[src/rtl/exception_ctrl.sv]
// Exception/interrupt sequencer for the 5-stage CPU: decides handler entry and
// eret return from the ID stage and drives flushes and the PC redirect in the same cycle.
module exception_ctrl #(
  parameter int          IRQ_W      = 4,
  parameter logic [31:0] HANDLER_PC = 32'h8000_0004,
  parameter logic [31:0] EXC_PC     = 32'h8000_0008
) (
  input  logic             clk,
  input  logic             reset,
  input  logic [IRQ_W-1:0] irq,
  input  logic             irq_mask_wr,
  input  logic [IRQ_W-1:0] irq_mask_data,
  input  logic             id_valid,
  input  logic [31:0]      id_pc,
  input  logic             id_undef,
  input  logic             id_eret,
  input  logic             hazard_stall,
  output logic             flush_if_id,
  output logic             flush_id_ex,
  output logic             pc_redirect,
  output logic [31:0]      redirect_pc,
  output logic [IRQ_W-1:0] irq_ack,
  output logic [31:0]      epc,
  output logic [3:0]       cause,
  output logic             kernel,
  output logic             double_fault,
  output logic [15:0]      exc_count
);

  typedef enum logic [1:0] {S_USER, S_KERNEL, S_EXIT} state_t;

  state_t           r_state;
  state_t           w_next;
  logic [31:0]      r_epc;
  logic [3:0]       r_cause;
  logic [IRQ_W-1:0] r_mask;
  logic             r_double_fault;
  logic [15:0]      r_exc_count;

  logic             w_adv;
  logic [IRQ_W-1:0] w_pend;
  logic [IRQ_W-1:0] w_lowest;
  logic [2:0]       w_idx;
  logic             w_take_undef;
  logic             w_take_irq;
  logic             w_take;
  logic             w_ret;
  logic             w_dfault;

  function automatic logic [15:0] sat_inc(input logic [15:0] v);
    return (v == 16'hFFFF) ? v : v + 16'd1;
  endfunction

  assign w_adv    = id_valid & ~hazard_stall;
  assign w_pend   = irq & r_mask;
  // Isolate the lowest set bit so the acknowledge is one-hot.
  assign w_lowest = w_pend & (~w_pend + IRQ_W'(1));

  always_comb begin
    w_idx = 3'd0;
    for (int i = IRQ_W - 1; i >= 0; i--) begin
      if (w_pend[i]) w_idx = 3'(i);
    end
  end

  always_comb begin
    w_next       = r_state;
    w_take_undef = 1'b0;
    w_take_irq   = 1'b0;
    w_ret        = 1'b0;
    w_dfault     = 1'b0;
    case (r_state)
      S_USER: begin
        if (w_adv && id_undef) begin
          w_take_undef = 1'b1;
          w_next       = S_KERNEL;
        end else if (w_adv && (|w_pend)) begin
          w_take_irq = 1'b1;
          w_next     = S_KERNEL;
        end
      end
      S_KERNEL: begin
        w_dfault = w_adv & id_undef;
        if (w_adv && id_eret) begin
          w_ret  = 1'b1;
          w_next = S_EXIT;
        end
      end
      S_EXIT: begin
        // Guard state: one user instruction must leave ID before interrupts reopen.
        if (w_adv && id_undef) begin
          w_take_undef = 1'b1;
          w_next       = S_KERNEL;
        end else if (w_adv) begin
          w_next = S_USER;
        end
      end
      default: w_next = S_USER;
    endcase
  end

  assign w_take = w_take_undef | w_take_irq;

  always_comb begin
    flush_if_id = 1'b0;
    flush_id_ex = 1'b0;
    pc_redirect = 1'b0;
    redirect_pc = 32'h0;
    irq_ack     = '0;
    // Decision outputs are held quiet while reset is asserted.
    if (reset) begin
      flush_if_id = w_take | w_ret;
      flush_id_ex = w_take | w_ret;
      pc_redirect = w_take | w_ret;
      if (w_take_undef)    redirect_pc = EXC_PC;
      else if (w_take_irq) redirect_pc = HANDLER_PC;
      else if (w_ret)      redirect_pc = r_epc;
      if (w_take_irq) irq_ack = w_lowest;
    end
  end

  always_ff @(posedge clk or negedge reset) begin
    if (!reset) begin
      r_state        <= S_USER;
      r_epc          <= 32'h0;
      r_cause        <= 4'h0;
      r_mask         <= '0;
      r_double_fault <= 1'b0;
      r_exc_count    <= 16'h0;
    end else begin
      r_state <= w_next;
      if (irq_mask_wr) r_mask <= irq_mask_data;
      // Undefined instruction returns past itself; an interrupted one re-executes.
      if (w_take_undef) begin
        r_epc   <= id_pc + 32'd4;
        r_cause <= 4'b1000;
      end else if (w_take_irq) begin
        r_epc   <= id_pc;
        r_cause <= {1'b0, w_idx};
      end
      if (w_take)   r_exc_count    <= sat_inc(r_exc_count);
      if (w_dfault) r_double_fault <= 1'b1;
    end
  end

  assign epc          = r_epc;
  assign cause        = r_cause;
  assign kernel       = (r_state == S_KERNEL);
  assign double_fault = r_double_fault;
  assign exc_count    = r_exc_count;

endmodule

[config.mk]
export PLATFORM = ihp-sg13g2
export DESIGN_NAME = exception_ctrl
export DESIGN_NICKNAME = d
export VERILOG_FILES = /design/src/rtl/exception_ctrl.sv
export SDC_FILE = /design/constraint.sdc
export NUM_CORES = 1
export LEC_CHECK = 0
export BUFFER_PORTS_ARGS = -buffer_cell sg13g2_buf_2
export CORE_MARGIN = 30
export CORE_UTILIZATION = 55
export CTS_CLUSTER_DIAMETER = 100
export CTS_CLUSTER_SIZE = 4
export DETAILED_ROUTE_END_ITERATION = 10
export GPL_TIMING_DRIVEN = 0
export PLACE_DENSITY = 0.88
export SETUP_SLACK_MARGIN = 0.05
export SLEW_MARGIN = 40
export SYNTH_ARGS = -nofsm -noshare
export SYNTH_HDL_FRONTEND = slang
export SYNTH_SLANG_ARGS = --single-unit
[constraint.sdc]
create_clock -name clk -period 3.3 [get_ports clk]
set_input_delay 0.66 -clock clk [delete_from_list [all_inputs] [get_ports clk]]
set_output_delay 0.66 -clock clk [all_outputs]
set_load 0.1 [all_outputs]
## Yosys cells after proc, flatten, opt, wreduce, memory -nomap -nowiden

Cells that the tools add are included.

| storage, ports and cells | value |
|---|---|
| word-level logic and storage cells | 62 |
| bits of input ports | 47 |
| output and inout port bits | 93 |
| register bits after elaboration | 59 |

| operators by class | value |
|---|---|
| muxes and demuxes | 29 |
| bitwise gates (word level) | 9 |
| equality and inequality tests | 6 |
| reductions and logical operators | 9 |
| add/sub/neg operators | 3 |

Operators by type and width:

| operator | number |
|---|---|
| $mux W32 | 6 |
| $add A32 B3 Y32 const B | 1 |
| $add A16 B1 Y16 const B | 1 |
| $eq A16 B16 Y1 const B | 1 |
| $mux W4 | 4 |
| $mux W2 | 7 |
| $mux W1 | 9 |
| $and A4 B4 Y4 | 2 |
| $mux W3 | 2 |
| $ne A3 B3 Y1 const B | 2 |
| $pmux W2 S3 | 1 |
| $add A4 B1 Y4 const B | 1 |
| $not A4 Y4 | 1 |
| $reduce_or A4 Y1 | 1 |
| $logic_and A1 B1 Y1 | 3 |
| $reduce_and A3 Y1 | 1 |
| $and A1 B1 Y1 | 2 |
| $eq A2 B1 Y1 const B | 1 |
| $eq A2 B2 Y1 const B | 1 |
| $logic_not A2 Y1 | 1 |
| $ne A2 B1 Y1 const B | 1 |
| $not A1 Y1 | 2 |
| $or A1 B1 Y1 | 2 |
| $reduce_and A2 Y1 | 1 |
| 2 further kinds | 2 |

## Depth between registers and ports, before layout

Gate-level depths: netlist of the first run.

| logic depth | value |
|---|---|
| depth after elaboration | 9 |
| depth in mapped cells | 7 |
| gate-level depth less buffers | 5 |

## Worst setup path before layout of the first run

OpenSTA, ideal clock, no wires.

| timing | value |
|---|---|
| path type | register to output |
| start point | reg r_state[0] |
| end point | out flush_if_id |
| data arrival time | 2.144 ns |
| data required time | 2.640 ns |
| path buffers | 2 |
| path slack | 0.496 ns |
| cell stages (with the launch flop) | 8 |
| cell sequence | dfrbpq_1 nor2b_1 and2_1 and3_1 buf_1 a21oi_1 inv_1 buf_1 |

| on the way | value |
|---|---|
| elaborated cells between the ends (all ways) | 10 |
| those cells by class | 2 x eq/ne; 4 x mux; 2 x bitwise; 2 x reduce/logical |

RTL lines:

| item | line | RTL |
|---|---|---|
| from (decl) | 32 | `state_t r_state;` |
| from (signal assigned) | 131 | `r_state <= w_next;` |
| $eq A2 B1 Y1 | -- |  |
| net kernel | 25 | `output logic kernel,` |
| $mux W1 | 72 | `case (r_state)` |
| $or A1 B1 Y1 | 112 | `flush_if_id = w_take \| w_ret;` |
| $mux W1 | 111 | `if (reset) begin` |
| to (decl) | 18 | `output logic flush_if_id,` |

The timed path passes the listed nets, and every way through them passes these cells.

## Worst setup path after layout of the first run

| timing | value |
|---|---|
| start point | in reset |
| end point | out redirect_pc[7] |

| on the way | value |
|---|---|
| longest elaborated chain between the ends | 1 |

RTL lines:

| item | line | RTL |
|---|---|---|
| from (decl) | 9 | `input logic reset,` |
| $mux W32 | 111 |  |
| to (decl) | 21 | `output logic [31:0] redirect_pc,` |

No other way between the ends.

==> metrics, run 1 <==
status=finished with violations; failing checks=max-fanout violations; Hold Crit Depth=1; crit path cell chain=buf_2 > buf_1 > buf_1 > buf_1 > and3_1 > buf_1 > buf_2 > buf_1 > and2_1 > buf_2; Syn. warnings=1; max-slew violations=0; CTS buffer count=17; Std-Cell Rows=27; tapcell count=0; Final nets=about 590; Buffers on Ports=between 100 and 150; initial cell density of the core=a little under three fifths; GRT Util Overall=under 10%; post-synth cell types=34; most frequent cells in the layout=148 x buf_2, 58 x dfrbpq_1, 49 x nand2_1; H-tree depth=4; Post-Place Cells=about 530; top cell type's share of synthesized area=a little under half; Top Ports=140; LEAKAGE=around 0.22 µW; DR top layer=Metal4; max_slew headroom=89.6%; CTS tree=built; CTS Sinks=58; GP Congestion=between 0.5 and 0.6; CP Launch Point=reset; Setup Crit Path Kind=primary input to output pin; DP Wirelength=about 14 mm; routed via count=roughly 3300; Antenna Violating Nets Remaining=0; ys flop type=dfrbpq_1; crit-path leading delay family=buffers and inverters; root buf cell=buf_4; post-layout util=around three quarters; setup TNS=0 ns; Die Ht=~170 µm; Power Dens Cells=approximately 420 nW/µm²; CP Depth=10; Worst EP arrival=approximately 2.4 ns; drt via density=6.02; total congestion overflow=0; sequential area share after synthesis=about 47%; cts hold-fix bufs=0; Metal2 wire length=~9 mm; setup repair after global routing missed its margin=no; Worst Setup Start Kind=primary input; final cell count without fillers=~550; clk_skew=roughly 0.0052 ns; post-CTS setup buffers=0; Cells after Synth=around 370; Synth area leaders=dfrbpq_1 47%, xnor2_1 7.6%, and2_1 6.1%, nand2_1 5.9%, o21ai_1 4.0%; ANT cells=0; r2r setup slk=1.70 ns; fin crit period=between 3 and 4 ns; share of layout cells above drive strength 1=about a third; Worst Reg-to-Reg Cells=9; post-CTS sizing=0; Critical-path top delay cell=buf_1; Top cell by count, worst path=buf_1; die area=between 20000 and 30000 µm²; Hold Fails Final Rpt=0; crit end category=output pin; Worst Path Buf+Inv=8; r2r startpoint=r_state[0]; antenna violations before repair=0; area leader, netlist=dfrbpq_1; Metal3 wire len=~7.5 mm; Layout area overhead=30.6%; Residual DRC=0; commonest non-fill, non-tap cell in the layout=buf_2; DRT Pass-1 Iters=4; Syn Nets=412; Max Cap Viol=0; f_max=332 MHz; Seq cells post-synth=58; worst-skew pair later-pin latency=0.33 ns; max-fanout violation count=1; core box area=between 10000 and 15000 µm²; pin count of the biggest net entering global routing=17; Mapped Area=~6000 µm²; clock slew seen by the registers of the worst setup and hold paths=0.03 ns; routed len/inst=roughly 31 µm; Bufs on Longest Clock Path=2; Worst Setup EP=redirect_pc[7]; die extent in x=165 µm; number of global-route vias before repair=approximately 3400; class of the worst hold path=register to register; first-pass GRT wire length=approximately 25 mm; fin crit share=91.2%; syn_area_per_cell=16.6 µm²; worst r2r dst=epc[21]; CP required=between 2 and 3 ns; Max rail drop VDD=5.36 mV; worst stage delay on the critical path=roughly 0.25 ns; crit path max fanout=8; Setup-failing EPs final=0; Tightest Pin Transition=around 0.26 ns; Post-Route WL=17.0 mm; Iter 0 DRT Violations=between 150 and 200; Metal4 wire length=approximately 650 µm
-- power by group --
part	internal [µW]	switching (µW)	total, µW
registers	1270	117	1390
clock network	370	214	585
logic	252	1080	1330
-- worst register-to-register path: cells and delay by family, from the launching register on --
kind,cells,stage delay [ns]
flip-flops,1,0.21
AND/OR/NAND/NOR,3,0.44
buffers and inverters,4,0.64
AO/OA/AOI/OAI,1,0.07
XOR/XNOR,1,0.13
-- state kept, by name, indices dropped and copies added, names as in the netlist --
signal / cells
cause: 3
double_fault: 1
epc: 32
exc_count: 16
r_mask: 4
r_state: 2
-- how the worst min path moves through the flow --
stage	slack, ns	from	end
after floorplan	0.29	r_state[1]	r_state[0]
after global placement	0.27	double_fault	double_fault
after detailed placement	0.28	double_fault	double_fault
after CTS	0.29	double_fault	double_fault
after global routing	0.30	double_fault	double_fault
final	0.29	double_fault	double_fault
-- routing by layer --
metal,GRT usage [%],up-vias
Metal1,-,1668
Metal2,22.1,1544
Metal3,12.9,107
Metal4,0,0
Metal5,0,-
-- synthesized netlist by cell type, types with 8 or more instances --
library cell	instances
dfrbpq_1	58
nand2_1	49
and2_1	41
xnor2_1	32
o21ai_1	27
nand3_1	19
inv_1	13
buf_2	11
nand4_1	10
nor4_2	10
and4_1	9
buf_1	9
xor2_1	9
nor2_1	8
-- kinds of logic (layout without fill, tap and decap cells) --
family / Yosys count / after routing / share of synthesized area [%]
flip-flops: 58 / 58 / 46.8
buffers and inverters: 36 / 222 / 4.75
multiplexers: 7 / 7 / 2.09
other: 1 / 1 / 0.120
AO/OA/AOI/OAI: 46 / 46 / 7.56
AND/OR/NAND/NOR: 176 / 176 / 28.9
XOR/XNOR: 41 / 41 / 9.80
-- layout make-up --
type | instances | area, µm²
clock buffers | 17 | 392
tie cells | 1 | 7.26
clock inverters | 6 | 32.7
flip-flops and latches | 58 | 2840
fillers | 528 | 2750
plain buffers | 23 | 218
multi-input cells | 270 | 2940
inverters | 13 | 70.8
repair buffers | 163 | 1430
-- through the flow --
step	worst slack [ns]	hold slack, ns	total power [µW]	area (µm²)
floorplan	0.496	0.290	2400	6070
global placement	0.380	0.273	2690	7320
detailed placement	0.261	0.275	2730	7500
CTS	0.260	0.286	3320	7920
global route	0.123	0.299	3420	7930
finish	0.291	0.288	3310	7930
(Power assumes the default switching activity.)
==> inputs of run 2 (changes only) <==
Settings changed: ABC_AREA from default to 1, CORE_UTILIZATION 55 to 54.
==> run 2 against run 1 <==
Compared with the run above: the flow still finishes with violations (max-fanout violations); worst hold slack better by 0.0016 ns; first-iteration DRC count is 32% higher; setup slack worse by 0.028 ns; register-to-register slack worse by 1.0 ns; clock skew is 0.00090 ns higher; total power is 3.5% higher; clock power is 1% lower; largest cell class is now registers.
==> metrics, run 2 <==
Mapped Area=5620 µm² (-7.5%); crit path cell chain=buf_2 > buf_1 > buf_2 > buf_1 > buf_2 > nand2_1 > nor2_1 > inv_1 > buf_1 > buf_1 > nor2b_1 > buf_2; Worst Setup Start Kind=primary input; number of flip-flops under the largest register name=32 (unchanged); LEAKAGE=0.203 µW (-7.4%); Post-Place Cells=547 (+3.8%); number of global-route vias before repair=3128 (-7.2%); Die Ht=162 µm (-1.9%); Syn. warnings=1 (unchanged); total congestion overflow=0 (unchanged); most frequent cells in the layout=142 x buf_2, 68 x inv_1, 58 x dfrbpq_1; Metal3 wire len=6.43 mm (-14%); clk_skew=0.00614 ns (+0.000903 ns); Setup-failing EPs final=0 (unchanged); ANT cells=0 (unchanged); power share of the clock group=16.9% (-0.8 points); hold wc startpoint=exc_count[12]; die area=26200 µm² (-3.7%); Sequential Power Share=40.3% (-1.7 points); Synth area leaders=dfrbpq_1 51%, nand2_1 7.4%, nor2_1 6.2%, inv_1 6.0%, o21ai_1 5.0%; area leader, netlist=dfrbpq_1; Metal4 wire length=818 µm (+25%); Std-Cell Rows=26 (-3.7%); worst-skew pair later-pin latency=0.33 ns (about the same); internal power=1940 µW (+2.7%); fin crit period=3.04 ns (+0.0279 ns); Power Dens Cells=456 nW/µm² (+9.3%); class of the worst hold path=register to register; syn_area_per_cell=14.5 µm² (-13%); Comb power frac=42.8% (+2.4 points); Buffers on Ports=138 (+0.73%); Setup Crit Path Kind=primary input to output pin; CP required=2.64 ns (about the same); post-synth cell types=24 (-29%); Cells after Synth=388 (+6.3%); setup repair after global routing missed its margin=no; Layout area overhead=33.6%; GRT Util Overall=8.09% (-0.41 points); routed len/inst=27.2 µm (-12%); status=finished with violations; die extent in x=162 µm (-1.9%); core box area=10000 µm² (-6.4%); max-slew violations=0 (unchanged); Placed Area=7020 µm² (-6.3%); crit-path leading delay family=buffers and inverters; Final nets=619 (+4.2%); Fill cells=484 (-8.3%); drt via density=5.55 (-7.9%); final cell count without fillers=576 (+4.5%); max_slew headroom=90.2% (+0.56 points); Residual DRC=0 (unchanged); clock slew seen by the registers of the worst setup and hold paths=0.03 ns (about the same); Hold Fails Final Rpt=0 (unchanged); CTS tree=built; CP Launch Point=reset; Worst EP arrival=2.38 ns (+0.03 ns); antenna violations before repair=0 (unchanged); commonest non-fill, non-tap cell in the layout=buf_2; most common cell in the netlist=inv_1; pin count of the biggest net entering global routing=17 (unchanged); root buf cell=buf_4; DP Wirelength=13.1 mm (-6.8%); routed via count=3194 (-3.8%); failing checks=max-fanout violations; tapcell count=0 (unchanged); Sw Ratio=43.2% (+0.45 points); Top Ports=140 (unchanged); crit path max fanout=8 (unchanged); Storage cell area=2840 µm² (unchanged); Net Switching=1480 µW (+4.6%); f_max=329 MHz (-0.92%); first-pass GRT wire length=22.9 mm (-7.1%); Antenna Violating Nets Remaining=0 (unchanged); post-layout util=75.1% (+0.81 points); sequential area share after synthesis=50.6% (+3.8 points); H-tree depth=4 (unchanged); top cell type's share of synthesized area=50.6% (+3.8 points); crit end category=output pin; Pwr Total=3420 µW (+3.5%); worst stage delay on the critical path=0.24 ns (about the same); Critical-path top delay cell=buf_2; Design Area, Final=7510 µm² (-5.3%); r2r startpoint=r_state[0]; cts hold-fix bufs=0 (unchanged); Seq cells post-synth=58 (unchanged); CTS Sinks=58 (unchanged); fin crit share=92.0% (+0.85 points); DRT Pass-1 Iters=4 (unchanged); Metal2 wire length=8.43 mm (-4.6%); ys flop type=dfrbpq_1; Bufs on Longest Clock Path=2 (unchanged); Iter 0 DRT Violations=237 (+32%); Worst Path Buf+Inv=9 (+1); Max rail drop VDD=5.59 mV (+4.3%); max-fanout violation count=1 (unchanged); Max Cap Viol=0 (unchanged); CTS buffer count=17 (unchanged); initial cell density of the core=56.2% (-0.68 points); Post-Route WL=15.7 mm (-7.6%); multi-input logic area=2310 µm² (-21%); Syn Nets=435 (+5.6%); top cells by count, synth=62 x inv_1, 58 x dfrbpq_1, 57 x nand2_1; GP Congestion=0.604 (+1.5%); Tightest Pin Transition=0.247 ns (-0.0142 ns); share of layout cells above drive strength 1=29.2% (-4.2 points)
[run 2: cell count changes after synthesis, moves of 7 or more]
cell	before	now
nor2_1	8	48
and2_1	41	4
xor2_1	9	2
buf_2	11	0
nor4_2	10	0
nor2b_1	2	11
inv_1	13	62
a21oi_1	7	22
nand2_1	49	57
and4_1	9	0
xnor2_1	32	15
[run 2: timing repair]
action,in CTS,in global routing
setup buffers,0,6
resized for setup,0,2
setup endpoints to repair,0,32
[run 2: cells by family after synthesis]
group	synth area share [%]
muxes	1.29
xor gates and xnor gates	4.39
other	0.129
and+or+nand+nor	25.7
DFF	50.6
AOI/OAI and AO/OA	9.65
buffers and inverters	8.23
[run 2: worst paths after layout]
check,end,slack (ns),cells past startpoint
setup reg to reg,epc[28],0.66,18
max in group asynchronous,exc_count[13],1.92,5
setup / recovery,redirect_pc[25],0.26,12
min in group asynchronous,epc[25],0.79,3
hold / removal,exc_count[12],0.29,1
hold reg to reg,exc_count[12],0.29,1
[run 2: per-layer routing]
metal,vias up,part of all wire (%),track usage [%]
Metal1,1644,-,-
Metal2,1445,54,21.4
Metal3,105,41,11.8
Metal4,0,5.2,0.275
Metal5,-,0,0
[run 2: metrics by stage]
| stage | hold slack (ns) | TNS (ns) | worst slack, ns |
|---|---|---|---|
| 2_1_floorplan | 0.298 | 0 | 0.392 |
| 3_3_place_gp | 0.274 | -0.398 | -0.0866 |
| 3_5_place_dp | 0.279 | -1.21 | -0.224 |
| 4_1_cts | 0.289 | 0 | 0.0655 |
| 5_1_grt | 0.299 | 0 | 0.0346 |
| 6_report | 0.290 | 0 | 0.263 |
[run 2: cell type report]
| class | count | area share (%) |
|---|---|---|
| clock buffer | 17 | 5.22 |
| sequential | 58 | 37.9 |
| clock inverter | 6 | 0.435 |
| buffer | 13 | 1.47 |
| timing repair buffer | 165 | 19.5 |
| inverter | 64 | 4.69 |
| tie | 1 | 0.0967 |
| multi-input combinational | 252 | 30.7 |
[run 2: worst register-to-register path: stages (launching register included)]
cell and delay (ns):
dfrbpq_1 0.20, nor3_2 0.14, nand4_1 0.24, nor3_2 0.13, nand4_1 0.23, nor3_2 0.21, nand4_1 0.15, buf_2 0.13
nor3_2 0.13, nand4_1 0.17, buf_2 0.13, nor3_2 0.18, nand3_1 0.16, buf_4 0.12, inv_2 0.05, nand2_1 0.05
nand2b_1 0.04, nand2_1 0.05, nand2_1 0.03
[run 2: power by group through the flow]
stage	clock network [µW]	registers (µW)	logic (µW)
CTS	586	1380	1480
global placement	0	1380	1440
detailed placement	0	1390	1480
finish	579	1380	1460
global route	617	1400	1530
floorplan	0	2180	338
==> inputs of run 3 (changes only) <==
Settings changed: CELL_PAD_IN_SITES_DETAIL_PLACEMENT from default to 0, CELL_PAD_IN_SITES_GLOBAL_PLACEMENT from default to 1, CORE_UTILIZATION 54 to 40, PLACE_DENSITY 0.88 to default, PLACE_DENSITY_LB_ADDON from default to 0.1, RECOVER_POWER from default to 100.
==> run 3 against run 2 <==
Compared with the run above: the run still ends with max-fanout violations unresolved; worst hold slack got worse by 0.0047 ns; fmax is 1.0% higher; utilization is 22 points lower; design area shrank 2.5%; setup slack better by 0.031 ns.
==> metrics, run 3 (same netlist as run 2, synthesis figures left out) <==
Max Cap Viol=0 (unchanged); DRT Pass-1 Iters=4 (unchanged); crit path max fanout=6 (-2); Top Ports=140 (unchanged); Tightest Pin Transition=0.456 ns (+0.209 ns); status=finished with violations; first-pass GRT wire length=22.5 mm (-1.7%); number of global-route vias before repair=3200 (+2.3%); clk_skew=0.00249 ns (-0.00365 ns); max_slew headroom=81.8% (-8.4 points); most frequent cells in the layout=132 x buf_1, 68 x inv_1, 58 x dfrbpq_1; Post-Route WL=15.5 mm (-0.97%); die extent in x=179 µm (+10%); core box area=13800 µm² (+38%); Buffers on Ports=138 (unchanged); CTS Sinks=58 (unchanged); max-fanout violation count=1 (unchanged); r2r setup slk=0.66 ns (about the same); CP required=3.51 ns (+0.87 ns); LEAKAGE=0.428 µW (+110%); final worst slack=0.294 ns (+0.0308 ns); fin crit period=3.01 ns (-0.0308 ns); crit end category=register; worst slack, placed=-0.309 ns (-0.0844 ns); failing checks=max-fanout violations; number of flip-flops under the largest register name=32 (unchanged); Worst EP arrival=3.22 ns (+0.84 ns); Metal2 wire length=7.92 mm (-6.0%); Metal4 wire length=234 µm (-71%); fin crit share=91.1% (-0.93 points); root buf cell=buf_4; Worst Setup Start Kind=primary input; Die Ht=179 µm (+10%); max-slew violations=0 (unchanged); pin count of the biggest net entering global routing=17 (unchanged); Setup Crit Path Kind=primary input to register; H-tree depth=4 (unchanged); class of the worst hold path=register to register; ANT cells=0 (unchanged); die area=31900 µm² (+21%); cts hold-fix bufs=0 (unchanged); Iter 0 DRT Violations=58 (-76%); Max rail drop VDD=5.91 mV (+5.8%); Residual DRC=0 (unchanged); tapcell count=0 (unchanged); initial cell density of the core=40.6% (-16 points); Std-Cell Rows=31 (+19%); Post-Place Cells=548 (+0.18%); Fill cells=895 (+85%); commonest non-fill, non-tap cell in the layout=buf_1; DP Wirelength=13.0 mm (-0.56%); GP Congestion=0.542 (-10%); routed len/inst=27.0 µm (-0.80%); CTS tree=built; share of layout cells above drive strength 1=12.0% (-17 points); CTS buffer count=17 (unchanged); Layout area overhead=30.3%; GRT Util Overall=6.60% (-1.5 points); setup repair after global routing missed its margin=no; final cell count without fillers=575 (-0.17%); worst-skew pair later-pin latency=0.33 ns (about the same); Antenna Violating Nets Remaining=0 (unchanged); Metal3 wire len=7.37 mm (+15%); Worst Reg-to-Reg Cells=18 (unchanged); clock slew seen by the registers of the worst setup and hold paths=0.03 ns (about the same); total congestion overflow=0 (unchanged); drt via density=5.12 (-7.6%); Hold Crit Depth=1 (unchanged); multi-input logic area=2310 µm² (unchanged); f_max=333 MHz (+1.0%); antenna violations before repair=0 (unchanged); Setup-failing EPs final=0 (unchanged); Storage cell area=2840 µm² (unchanged); Final nets=618 (-0.16%); Hold Fails Final Rpt=0 (unchanged); Power Dens Cells=459 nW/µm² (+0.65%); Bufs on Longest Clock Path=2 (unchanged); routed via count=2945 (-7.8%)
## run 3: path summary, 6_finish.rpt
check	endpoint	startpoint
max	epc[28]	hazard_stall
min	double_fault	double_fault
max reg2reg	epc[28]	r_state[0]
min reg2reg	double_fault	double_fault
max in group asynchronous	double_fault	reset
min in group asynchronous	epc[28]	reset
## run 3: final cells by class
type                       count  area share (%)
sequential                    58            38.8
multi-input combinational    252            31.5
timing repair buffer         164            17.4
clock buffer                  17            5.35
inverter                      64            4.81
buffer                        13            1.51
clock inverter                 6           0.446
tie                            1          0.0992
## run 3: per-stage QoR
step / hold WS, ns / util, % / instance area (µm²) / setup TNS [ns] / power [µW]
CTS: 0.294 / 54.0 / 7470 / 0 / 3460
finish: 0.285 / 52.9 / 7320 / 0 / 3360
global placement: 0.274 / 49.7 / 6870 / -1.02 / 2840
global route: 0.306 / 52.9 / 7320 / 0 / 3500
floorplan: 0.298 / - / 5620 / 0 / 2510
detailed placement: 0.282 / 50.8 / 7030 / -1.74 / 2860
## run 3: critical path, stage by stage
cell and delay [ns]:
buf_1 0.07, inv_2 0.03, nand3_1 0.15, nor3_2 0.16, nand4_1 0.25, nor3_2 0.14
nand4_1 0.25, nor3_2 0.21, nand4_1 0.15, buf_1 0.13, nor3_2 0.13, nand4_1 0.13
buf_1 0.14, nor3_2 0.17, nand3_1 0.11, buf_4 0.11, inv_2 0.05, nand2_1 0.05
nand2b_1 0.04, nand2_1 0.05, nand2_1 0.03
## run 3: what timing repair did
action | 4_1_cts | 5_1_grt
pin swaps | 2 | 2
setup buffers | 2 | 2
hold endpoints to repair | 0 | 0
setup endpoints to repair | 2 | 6
resized for setup | 0 | 0
## run 3: report_power, final
group	total [µW]	internal [µW]	switching (µW)
clock network	591	370	221
logic	1400	232	1160
registers	1370	1280	89.2
## run 3: routing by layer
layer | vias to the layer above | share of wire (%) | global-route usage [%]
Metal5 | - | 0 | 0
Metal4 | 0 | 1.5 | 0.466
Metal3 | 23 | 47 | 11.3
Metal2 | 1291 | 51 | 15.1
Metal1 | 1631 | - | -
